[src/rtl/hd_frame_ctrl_pkg.sv]
// Shared types, widths and arithmetic for the frame-level Hamming-distance controller.
package hd_pkg;

  localparam int HD_WORD_W = 16;
  localparam int HD_POP_W  = 5;

  typedef enum logic [1:0] {
    ST_IDLE,
    ST_ISSUE,
    ST_WAIT,
    ST_DONE
  } hd_state_t;

  // Adds a popcount result to an accumulator of width acc_w (1..32), clamping at all-ones.
  function automatic logic [31:0] hd_sat_add(input logic [31:0]         acc,
                                             input logic [HD_POP_W-1:0] weight,
                                             input int unsigned         acc_w);
    logic [32:0] sum;
    logic [32:0] max_val;
    sum     = {1'b0, acc} + 33'(weight);
    max_val = (33'd1 << acc_w) - 33'd1;
    return (sum > max_val) ? max_val[31:0] : sum[31:0];
  endfunction

endpackage

[src/rtl/hd_frame_ctrl.sv]
// Feeds XORed word pairs to an external popcount unit and accumulates a saturating
// per-frame Hamming distance, reported with a threshold-match flag.
import hd_pkg::*;

module hd_frame_ctrl #(
  parameter int FRAME_LEN = 8,
  parameter int ACC_W     = 8,
  parameter int CNT_W     = $clog2(FRAME_LEN + 1)
) (
  input  logic                 clk,
  input  logic                 rst,
  input  logic                 in_valid,
  output logic                 in_ready,
  input  logic [HD_WORD_W-1:0] in_a,
  input  logic [HD_WORD_W-1:0] in_b,
  input  logic                 in_last,
  input  logic [ACC_W-1:0]     thresh,
  output logic                 hw_start,
  output logic [HD_WORD_W-1:0] hw_din,
  input  logic                 hw_vld,
  input  logic [HD_POP_W-1:0]  hw_weight,
  output logic                 out_valid,
  input  logic                 out_ready,
  output logic [ACC_W-1:0]     out_dist,
  output logic                 out_match,
  output logic [CNT_W-1:0]     out_words
);

  localparam logic [CNT_W-1:0] LAST_IDX = CNT_W'(FRAME_LEN - 1);

  hd_state_t        state;
  logic [ACC_W-1:0] acc;
  logic [ACC_W-1:0] thresh_q;
  logic [CNT_W-1:0] cnt;
  logic             last_q;
  logic             skip;

  // Gated by rst so no pair is accepted in a cycle that is being reset.
  assign in_ready  = (state == ST_IDLE) && !rst;
  // A start is only ever issued while the popcount unit reports idle.
  assign hw_start  = (state == ST_ISSUE) && hw_vld;
  assign out_valid = (state == ST_DONE);
  assign out_dist  = acc;
  assign out_match = (acc <= thresh_q);
  assign out_words = cnt;

  // NOTE: every state register here uses <= so all of them update from pre-edge values.
  always_ff @(posedge clk) begin
    if (rst) begin
      state    <= ST_IDLE;
      acc      <= '0;
      cnt      <= '0;
      thresh_q <= '0;
      hw_din   <= '0;
      last_q   <= 1'b0;
      skip     <= 1'b0;
    end else begin
      case (state)
        ST_IDLE: begin
          if (in_valid) begin
            hw_din <= in_a ^ in_b;
            last_q <= in_last || (cnt == LAST_IDX);
            cnt    <= cnt + CNT_W'(1);
            if (cnt == '0) begin
              thresh_q <= thresh;
              acc      <= '0;
            end
            state <= ST_ISSUE;
          end
        end
        ST_ISSUE: begin
          if (hw_vld) begin
            skip  <= 1'b1;
            state <= ST_WAIT;
          end
        end
        ST_WAIT: begin
          // hw_vld may still read as idle in the cycle right after the start pulse.
          if (skip) begin
            skip <= 1'b0;
          end else if (hw_vld) begin
            acc   <= ACC_W'(hd_sat_add(32'(acc), hw_weight, ACC_W));
            state <= last_q ? ST_DONE : ST_IDLE;
          end
        end
        ST_DONE: begin
          if (out_ready) begin
            cnt   <= '0;
            state <= ST_IDLE;
          end
        end
        default: state <= ST_IDLE;
      endcase
    end
  end

endmodule

[config.mk]
export PLATFORM = ihp-sg13g2
export DESIGN_NAME = hd_frame_ctrl
export DESIGN_NICKNAME = d
export VERILOG_FILES = /design/src/rtl/hd_frame_ctrl_pkg.sv /design/src/rtl/hd_frame_ctrl.sv
export SDC_FILE = /design/constraint.sdc
export NUM_CORES = 1
export LEC_CHECK = 0
export ABC_AREA = 1
export BUFFER_PORTS_ARGS = -buffer_cell sg13g2_buf_1
export CAP_MARGIN = 25
export CORE_MARGIN = 30
export CORE_UTILIZATION = 35
export CTS_CLUSTER_DIAMETER = 120
export CTS_CLUSTER_SIZE = 4
export DETAILED_ROUTE_END_ITERATION = 8
export GPL_ROUTABILITY_DRIVEN = 1
export GPL_TIMING_DRIVEN = 0
export PLACE_DENSITY = 0.66
export RECOVER_POWER = 50
export SKIP_CTS_REPAIR_TIMING = 1
export SLEW_MARGIN = 20
export SYNTH_ARGS = -nofsm -noshare
export SYNTH_HDL_FRONTEND = slang
export SYNTH_SLANG_ARGS = --single-unit
export TNS_END_PERCENT = 30
[constraint.sdc]
create_clock -name clk -period 1.2 [get_ports clk]
set_clock_uncertainty 0.15 [all_clocks]
set_input_delay 0.12 -clock clk [delete_from_list [all_inputs] [get_ports clk]]
set_output_delay 0.12 -clock clk [all_outputs]
set_load 0.005 [all_outputs]
**Word-level counts from Yosys, hierarchy flattened**

Cells that the tools add are included.

- Word-level logic and storage cells: 55
- Register bits: 40

- Bitwise operators: 1
- Equal/unequal tests: 10
- Magnitude comparators: 2
- Reductions and logical operators: 15
- Add/subtract/negate cells: 2
- Muxes and demuxes: 18

Operator list:

| kind | count |
|---|---|
| $mux W8 | 5 |
| $pmux W8 S2 | 1 |
| $xor A16 B16 Y16 | 1 |
| $mux W2 | 6 |
| $reduce_and A5 Y1 | 2 |
| $add A8 B5 Y9 | 1 |
| $gt A9 B8 Y1 const B | 1 |
| $le A8 B8 Y1 | 1 |
| $mux W4 | 2 |
| $ne A2 B2 Y1 const B | 4 |
| $pmux W2 S4 | 1 |
| $pmux W4 S2 | 1 |
| $reduce_and A3 Y1 | 2 |
| $reduce_bool A2 Y1 | 3 |
| $add A4 B1 Y4 const B | 1 |
| $eq A2 B2 Y1 const B | 2 |
| $eq A4 B3 Y1 const B | 1 |
| $logic_not A4 Y1 | 1 |
| $ne A2 B1 Y1 const B | 2 |
| $reduce_and A2 Y1 | 2 |
| $eq A2 B1 Y1 const B | 1 |
| $logic_and A1 B1 Y1 | 2 |
| $logic_not A2 Y1 | 1 |
| $pmux W1 S2 | 1 |
| other kinds (3) | 3 |

**Depth between registers and ports, before layout**

Gate-level depths: netlist (run 1).

- Word-level depth: 6
- Mapped depth: 13
- Gate-level depth less buffers: 13

**Worst setup path before layout (run 1)**

OpenSTA, ideal clock, no wires.

- Kind: reg2reg
- From: register acc[0], in the netlist out_dist[0]
- To: register acc[0], in the netlist out_dist[0]
- Setup time: 121 ps
- Stages on the path, launching flop included: 13
- Arrival: 1043 ps
- Path buffers: 0
- Period minus slack after synthesis: 1314 ps
- Setup slack: -114 ps
- Path through: dfrbpq_1 > nand2_2 > inv_2 > a21oi_2 > nand2_2 > nand3_1 > nand2_2 > nand2_2 > nand2_2 > nand4_1 > nand2_1 > nand2_1 > a21oi_2

- Longest elaborated chain between the ends: 6

RTL lines:

| what | line | RTL |
|---|---|---|
| start: declaration | hd_frame_ctrl.sv:32 | `logic [ACC_W-1:0] acc;` |
| start signal: assignment | hd_frame_ctrl.sv:82 | `acc <= ACC_W'(hd_sat_add(32'(acc), hw_weight, ACC_W));` |
| $add A8 B5 Y9 * | hd_frame_ctrl_pkg.sv:20 | `sum = {1'b0, acc} + 33'(weight);` |
| $gt A9 B8 Y1 | hd_frame_ctrl_pkg.sv:22 | `return (sum > max_val) ? max_val[31:0] : sum[31:0];` |
| $mux W8 * | hd_frame_ctrl_pkg.sv:22 |  |
| $mux W8 * | hd_frame_ctrl.sv:81 | `end else if (hw_vld) begin` |
| $mux W8 * | hd_frame_ctrl.sv:79 | `if (skip) begin` |
| $pmux W8 S2 * | hd_frame_ctrl.sv:58 | `case (state)` |

Mark *: on every way between the ends. The rest lies on a longest branch, timed or not. The select of a mux whose other input is x is not followed.
A chain may end at the register's enable or synchronous reset.

**Worst setup path in the final report (run 1)**

Same ends and word-level chain as after synthesis.

==> impl_metrics.ini, run 1 <==
[die]
tap_cells = 0
initial_core_util_pct = 35.4
design.die.area_um2 = 27800
chipHeight_um = 167
die_x_um = 167
num_rows = 28
io_pins = 83
core_um2 = 11200

[status]
outcome = complete, but fails checks
failed_checks = setup timing

[timing]
worst_pin_slew_ns = 0.247
relSlewSlack_pct = 90.1
fin_ws_ns = -0.165
fin_crit_ns = 1.36
fmax_ghz = 0.733
rsz0062_at_grt = yes
setup_violations = 14
fin_tns_setup_ns = -1.44
final_hold_viol_count = 0
drv_fanout = 0
slew_violations = 0
period_share_pct = 114

[yosys]
syn_avg_cell_area_um2 = 15.2
synth_top_cell_by_area = dfrbpq_1
yosysSeqAreaShare_pct = 49.3
ys_ff_latch = 40
syn_inst = 261
yosysTopAreaCellShare_pct = 49.3
synth_common_cells = a21oi_1 (40), dfrbpq_1 (40), inv_1 (35), nand2_1 (35), o21ai_1 (28)
synth_cell_type_count = 24
synthFlopType = dfrbpq_1
synthTopCellsByArea = dfrbpq_1 (49%), a21oi_1 (9.1%), xnor2_1 (7.7%)
ys_warn_count = 1
syn_area_um2 = 3980

[grt]
overflow = 0
grt_pass1_wl_um = 14200
grt_pass1_vias = 2140
grt_antenna_before_repair = 0
track_usage_pct = 4.67
grt_max_degree = 9

[clock_network]
htree_levels = 3
clkTransAtPathRegs_ns = 0.04
cts_root_buf = buf_4
clock_path_buffers = 2
cts_tree = done
clkLatencyLatePin_ns = 0.23
clock-sinks = 40
cts_buffers = 9

[placed_design]
dpl.cell_count = 388
gp_congestion = 0.566
io_buffers = 81
dp_hpwl_um = 7950

[layout]
nFillCells = 643
final_cells = 467
drive_above_1_share_pct = 13.5
n_antenna_cell = 0
layout.nets = 513
syn_to_final_growth_pct = 53.2

[drt]
first_iter_violations = 80
ant_nets = 0
vias = 2284
routed_wl_um = 10800
dr.pass1.iters = 4
viasPerCell = 4.89
wire_per_inst_um = 23.1
drc_errors = 0

[critical_path]
critPathRequiredTime_ns = 1.15
critPathKind = reg -> reg
crit_slowest_cell = dfrbpq_2
critPathArrivalTime_ns = 1.31
crit_path_max_incr_delay_ns = 0.22
worstPathMaxFanout = 6
crit_top_cell = nand2_2
cp_cell_sequence = nand2_2 -> inv_2 -> a21oi_2 -> nand2_2 -> nand3_1 -> nand2_2 -> nand2_2 -> nand2_2 -> nand4_1 -> buf_4 -> nand2_2 -> nand2_2 -> a21oi_2
end_kind = register
critPathLaunchType = register

[power_and_ir_drop]
p_per_area_nw_per_um2 = 662
vdd_ir_drop_max_mv = 5.49
power.leakage_uw = 0.358

[min_path]
hold_class = in -> reg

[flow_run]
cap_violations = 0
## layer usage
layer   share of wire (%)  wire length (µm)  vias to the layer above  global-route usage [%]
Metal5                  0                 0                        -                       0
Metal4                2.0               220                        0                       0
Metal1                  -                 -                     1261                       -
Metal3                 45              4820                       40                    8.06
Metal2                 53              5770                      983                    10.9
## layout make-up
type | count | area [µm²] | share of cell area, %
tie cells | 40 | 290 | 4.76
plain buffers | 7 | 68.9 | 1.13
multi-input cells | 174 | 1780 | 29.1
clock buffers | 16 | 181 | 2.98
flip-flops and latches | 40 | 1970 | 32.3
repair buffers | 151 | 1570 | 25.8
inverters | 39 | 236 | 3.87
## final timing paths
path / cells after the start / start / endpoint / slack [ns]
max: 13 / out_dist[0] / out_dist[0] / -0.16
min: 4 / rst / hw_din[4] / 0.04
max reg2reg: 13 / out_dist[0] / out_dist[0] / -0.16
min reg2reg: 2 / thresh_q[2] / thresh_q[2] / 0.16
## placed cells by master (no fill, tap or decap)
cell,Yosys,layout
buf_1,5,108
dlygate4sd3_1,0,44
a21oi_1,40,40
tiehi,1,40
dfrbpq_1,40,36
inv_1,35,34
o21ai_1,28,28
nand2_1,35,22
xnor2_1,21,21
nand2_2,7,20
buf_4,2,12
a22oi_1,8,8
nor2_1,8,7
a21oi_2,7,7
buf_2,0,6
nor2_2,3,4
buf_8,0,4
dfrbpq_2,0,4
nand2b_1,3,3
inv_2,4,3
nor3_1,3,3
a221oi_1,3,3
nand3_1,2,2
xor2_1,2,2
inv_4,0,1
nor3_2,1,1
inv_8,0,1
or2_1,1,1
a21o_1,1,1
nand4_1,1,1
## cells by family (layout without fill, tap and decap cells)
kind of cell	after synthesis	after routing	share of synthesized area [%]
other	1	40	0.182
AOI/OAI and AO/OA	87	87	21.7
buffers and inverters	46	213	7.16
and+or+nand+nor	64	64	13.3
DFF	40	40	49.3
xor gates and xnor gates	23	23	8.39
## through the flow
| step | util, % | power (µW) | setup WS [ns] | cell area [µm²] | hold WS, ns |
|---|---|---|---|---|---|
| 3_5_place_dp | 43.6 | 3060 | -0.300 | 4900 | 0.135 |
| 5_1_grt | 54.3 | 4250 | -0.283 | 6090 | 0.0356 |
| 6_report | 54.3 | 4040 | -0.165 | 6090 | 0.0447 |
| 4_1_cts | 45.3 | 3740 | -0.318 | 5080 | -0.118 |
| 2_1_floorplan | - | 2740 | -0.0810 | 4260 | 0.0695 |
| 3_3_place_gp | 43.2 | 3020 | -0.256 | 4850 | 0.134 |
## power breakdown
part / internal (µW) / switching [µW] / total, µW
clock network: 341 / 340 / 681
registers: 2150 / 108 / 2260
logic: 532 / 561 / 1090
## critical path: cells and delay by family (launching register included)
kind | cells | cell delay, ns
AO/OA/AOI/OAI | 2 | 0.15
buffers and inverters | 2 | 0.16
flip-flops | 1 | 0.22
AND/OR/NAND/NOR | 9 | 0.57
## registers in the layout, summed over array words and instances, names as in the netlist
| signal | count |
|---|---|
| thresh_q | 8 |
| last_q | 1 |
| state | 2 |
| hw_din | 16 |
| out_words | 4 |
| skip | 1 |
| out_dist | 8 |
Power figures use the tool's default switching activity.
==> run 2, diff against run 1 <==
- PLACE_DENSITY: 0.66 -> 0.64
- clock period: 1.2 -> 1.7 ns (I/O delays scaled with it)
==> run 2 against run 1 <==
  * The run now ends clean
  * Final area shrank 13%
  * Critical path depth shrank 4
  * Cell count shrank 11%
  * Register-to-register slack gained 0.35 ns
  * Critical endpoint is now thresh_q[2]
  * Largest power group unchanged
==> impl_metrics.ini, run 2 (synthesis results as in run 1) <==
[clock_network]
cts_buffers = 9
cts_tree = done
htree_levels = 3
clkLatencyLatePin_ns = 0.22
clkTransAtPathRegs_ns = 0.04
cts_root_buf = buf_4
clock-sinks = 40
clock_path_buffers = 2

[critical_path]
cp_cell_sequence = nor2_2 -> inv_1 -> nor2_2 -> inv_2 -> nor2_2 -> buf_1 -> inv_2 -> o21ai_1 -> a21oi_1
crit_top_cell = nor2_2
critPathLaunchType = register
critPathKind = reg -> reg
critPathRequiredTime_ns = 1.66
crit_slowest_cell = dfrbpq_1
end_kind = register
crit_path_max_incr_delay_ns = 0.21
worstPathMaxFanout = 8
critPathArrivalTime_ns = 1.47

[layout]
nFillCells = 699
final_cells = 415
n_antenna_cell = 0
final_cell_mix = buf_1 (93), a21oi_1 (40), dfrbpq_1 (40), tiehi (40)
multi_input_area_um2 = 1730
layout.nets = 468
drive_above_1_share_pct = 8.19
largest_reg_flops = 16
top_register = hw_din
regArea_um2 = 1960
post-route-util_pct = 47.4
syn_to_final_growth_pct = 33.8
layout_commonest_cell = buf_1

[die]
die_x_um = 167
num_rows = 28
tap_cells = 0
io_pins = 83
initial_core_util_pct = 35.4
core_um2 = 11200
chipHeight_um = 167
design.die.area_um2 = 27800

[timing]
relSlewSlack_pct = 90.2
fmax_ghz = 0.660
worst_pin_slew_ns = 0.245
slew_violations = 0
rsz0062_at_grt = yes
final_hold_viol_count = 0
drv_fanout = 0
fin_crit_ns = 1.51
setup_violations = 0
period_share_pct = 89.1

[power_and_ir_drop]
power.leakage_uw = 0.388
vdd_ir_drop_max_mv = 3.79
p_per_area_nw_per_um2 = 482
power.total_uw = 2560

[drt]
first_iter_violations = 73
routed_wl_um = 9610
drc_errors = 0
ant_nets = 0
dr.pass1.iters = 4
wire_per_inst_um = 23.1
vias = 2062
viasPerCell = 4.97

[flow_run]
cap_violations = 0

[grt]
grt_pass1_wl_um = 14600
overflow = 0
grt_antenna_before_repair = 0
track_usage_pct = 4.74
grt_pass1_vias = 2189
grt_max_degree = 9

[min_path]
hold_class = in -> reg

[placed_design]
gp_congestion = 0.580
dp_hpwl_um = 8000
io_buffers = 81
dpl.cell_count = 388

[status]
outcome = complete, no violations
## run 2: final cells by class
class	count	share of cell area [%]
sequential	40	36.8
inverter	39	4.13
timing repair buffer	106	17.5
tie	40	5.46
clock buffer	9	2.45
buffer	7	1.23
multi-input combinational	174	32.4
## run 2: worst paths after layout
path                                  start           to  slack, ns  depth (start not counted)
worst max register to register     state[1]  thresh_q[2]       0.19                          9
worst min-delay path               in_b[15]   hw_din[15]      0.008                          3
worst max-delay path               state[1]  thresh_q[2]       0.19                          9
worst min register to register  thresh_q[2]  thresh_q[2]       0.15                          2
## run 2: report_power, final
group          switching (µW)  internal (µW)
sequential               76.4           1520
clock                     203            194
combinational             342            230
## run 2: layer usage
metal   up-vias  routed length (µm)  GRT usage, %
Metal1     1162                   -             -
Metal5        -                   0             0
Metal4        0                  81             0
Metal2      875                4900          11.0
Metal3       25                4630          8.28
## run 2: worst max-delay path, delay by kind of cell (launching register included)
family                 cells  cell delay, ns
DFF                        1            0.21
buffers and inverters      4            0.50
AOI/OAI and AO/OA          2            0.17
and+or+nand+nor            3            0.37
## run 2: per-stage QoR
stage / setup TNS, ns / setup slack, ns / hold slack, ns / area, µm²
after global placement: 0 / 0.196 / 0.146 / 4850
after global routing: -0.0139 / -0.0139 / 0.00227 / 5320
after CTS: 0 / 0.142 / -0.0603 / 5030
after detailed placement: 0 / 0.162 / 0.147 / 4900
final: 0 / 0.185 / 0.00758 / 5320
after floorplan: 0 / 0.386 / 0.120 / 4260
==> run 3, diff against run 2 <==
- ABC_AREA: 1 -> unset
- CORE_ASPECT_RATIO: unset -> 1.75
- PLACE_DENSITY: 0.64 -> 0.63
==> run 3 against run 2 <==
  * Via count up 7.6%
  * Die area up 6.6%
  * Register-to-register slack worse by 0.03 ns
  * Synthesized cell count up 8.8%
  * Final area up 2.3%
  * Global-route usage up 0.36 points
  * Total power down 3.8%
  * Clock-buffer cell count unchanged
  * Sequential cell count unchanged
  * Combinational power down 32%
  * Worst setup slack worse by 0.059 ns
  * Critical endpoint is now out_match
==> impl_metrics.ini, run 3 <==
[power_and_ir_drop]
p_int_uw = 1940
switching_share_pct = 21.2
p_clk_share_pct = 26.1
seqPwrFrac_pct = 58.1
p_sw_uw = 523
p_per_area_nw_per_um2 = 453
power.leakage_uw = 0.423
p_comb_share_pct = 15.8
vdd_ir_drop_max_mv = 3.96
power.total_uw = 2470

[drt]
wire_per_inst_um = 25.5
ant_nets = 0
dr.pass1.iters = 4
metal3_wirelength_um = 4600
metal2Wirelength_um = 6070
vias = 2219
drc_errors = 0
viasPerCell = 5.23
wl_metal4_um = 136
routed_wl_um = 10800
first_iter_violations = 122

[layout]
final_cell_mix = buf_1 (99), nor2_1 (49), dfrbpq_1 (40), tiehi (40), a21oi_1 (38)
layout.nets = 477
syn_to_final_growth_pct = 27.3
top_register = hw_din
largest_reg_flops = 16
n_antenna_cell = 0
final_cells = 424
layout_commonest_cell = buf_1
drive_above_1_share_pct = 6.13
nFillCells = 747

[critical_path]
end_kind = output port
r2r_start = state[1]
rrSetupSlack_ns = 0.16
worst-r2r-cell-count = 8
critPathKind = reg -> out
worstPathMaxFanout = 8
critPathArrivalTime_ns = 1.25
critPathRequiredTime_ns = 1.38
critPathLaunchType = register
r2r-end = out_words[0]

[yosys]
synth.most_common_cell = nor2_1
syn_avg_cell_area_um2 = 15.1
yosysTopAreaCellShare_pct = 45.8
synthFlopType = dfrbpq_1
yosysSeqAreaShare_pct = 45.8
ys_warn_count = 1
syn_area_um2 = 4270
synthTopCellsByArea = dfrbpq_1 (46%), nor2_1 (8.5%), a21oi_1 (8.1%)
synth_cell_type_count = 31
syn_inst = 284
synth_top_cell_by_area = dfrbpq_1
ys_ff_latch = 40
synth_common_cells = nor2_1 (50), dfrbpq_1 (40), a21oi_1 (38)

[grt]
track_usage_pct = 5.10
grt_max_degree = 9
grt_antenna_before_repair = 0
grtUsagemetal4_pct = 0.232
overflow = 0
grt_pass1_vias = 2288
use_metal3_pct = 7.76
top_usage_layer = Metal2
grtUsagemetal2_pct = 12.9
grt_pass1_wl_um = 16000

[clock_network]
clkLatencyLatePin_ns = 0.17
clock_path_buffers = 2
htree_levels = 3
cts_buffers = 9
clock-sinks = 40
cts_root_buf = buf_8
clkTransAtPathRegs_ns = 0.03
cts_tree = done

[min_path]
hold_class = in -> reg
min-delay-start = thresh[0]
hold_depth = 3
hold_path_end = thresh_q[0]

[timing]
drv_fanout = 0
fmax_ghz = 0.635
fin_tns_setup_ns = 0
relSlewSlack_pct = 92.0
setup_violations = 0
period_share_pct = 92.6
fin_crit_ns = 1.57
rsz0062_at_grt = no
slew_violations = 0
worst_pin_slew_ns = 0.201
final_hold_viol_count = 0

[status]
outcome = complete, no violations

[placed_design]
gp_congestion = 0.571
dp_hpwl_um = 9160
dpl.cell_count = 415
io_buffers = 81

[die]
tap_cells = 0
io_pins = 83
design.die.area_um2 = 29600
chipHeight_um = 206
die_x_um = 144
initial_core_util_pct = 35.8
num_rows = 38
core_um2 = 11900

[flow_run]
cap_violations = 0
## run 3: cell types whose count changed in the layout (fill, tap and decap cells not counted), moves of 5 or more
cell	before	now
buf_4	12	2
o21ai_1	28	14
nor2b_1	0	6
nor2_1	8	49
a21oi_2	7	0
inv_1	35	13
nand3_1	2	8
buf_8	0	10
dlygate4sd3_1	17	0
nand2_1	35	30
buf_1	93	99
## run 3: area by class of cell
class	instances	area, µm²	share of cell area (%)
repair buffers	92	670	12.3
plain buffers	13	129	2.37
clock buffers	9	212	3.90
flip-flops and latches	40	1960	36.0
multi-input cells	217	2110	38.8
tie cells	40	290	5.33
inverters	13	70.8	1.30
## run 3: worst max path at each step
stage	start	to	slack (ns)	cells after the start
after global placement	hw_vld	thresh_q[3]	0.23	9
final	out_dist[2]	out_match	0.13	8
after global routing	out_dist[2]	out_match	0.04	8
after CTS	out_dist[2]	out_match	0.04	8
after detailed placement	state[1]	out_words[0]	0.10	8
after floorplan	out_dist[1]	out_dist[4]	0.42	6
## run 3: routing by layer
| metal | up-vias | share of wire, % |
|---|---|---|
| Metal5 | - | 0 |
| Metal4 | 0 | 1.3 |
| Metal3 | 20 | 43 |
| Metal2 | 961 | 56 |
| Metal1 | 1238 | - |
## run 3: critical path, stage by stage, from the launching register on
cell	delay, ns
dfrbpq_1	0.19
buf_8	0.08
buf_2	0.12
a221oi_1	0.22
o21ai_1	0.09
and4_1	0.10
a221oi_1	0.09
a21o_1	0.10
buf_1	0.09
## run 3: logic make-up after synthesis
| group | after synthesis | share of synthesized area, % |
|---|---|---|
| muxes | 4 | 2.16 |
| buffers and inverters | 26 | 4.67 |
| other | 1 | 0.170 |
| and+or+nand+nor | 125 | 24.5 |
| xor gates and xnor gates | 20 | 6.79 |
| AOI/OAI and AO/OA | 68 | 15.9 |
| DFF | 40 | 45.8 |
## run 3: power by group through the flow
stage               registers, µW  logic, µW  clock network, µW
finish                       1430        390                643
global route                 1440        442                692
CTS                          1430        394                661
detailed placement           1440        392                  0
global placement             1440        367                  0
floorplan                    1430        243                  0
## run 3: stage by stage
stage	instance area (µm²)	util, %	hold WS, ns	setup slack, ns
6_report	5440	45.6	0.0132	0.126
5_1_grt	5440	45.6	0.0148	0.0354
4_1_cts	5440	45.6	0.00158	0.0356
3_5_place_dp	5230	43.8	0.145	0.102
3_3_place_gp	5150	43.1	0.141	0.226
2_1_floorplan	4560	-	0.126	0.422
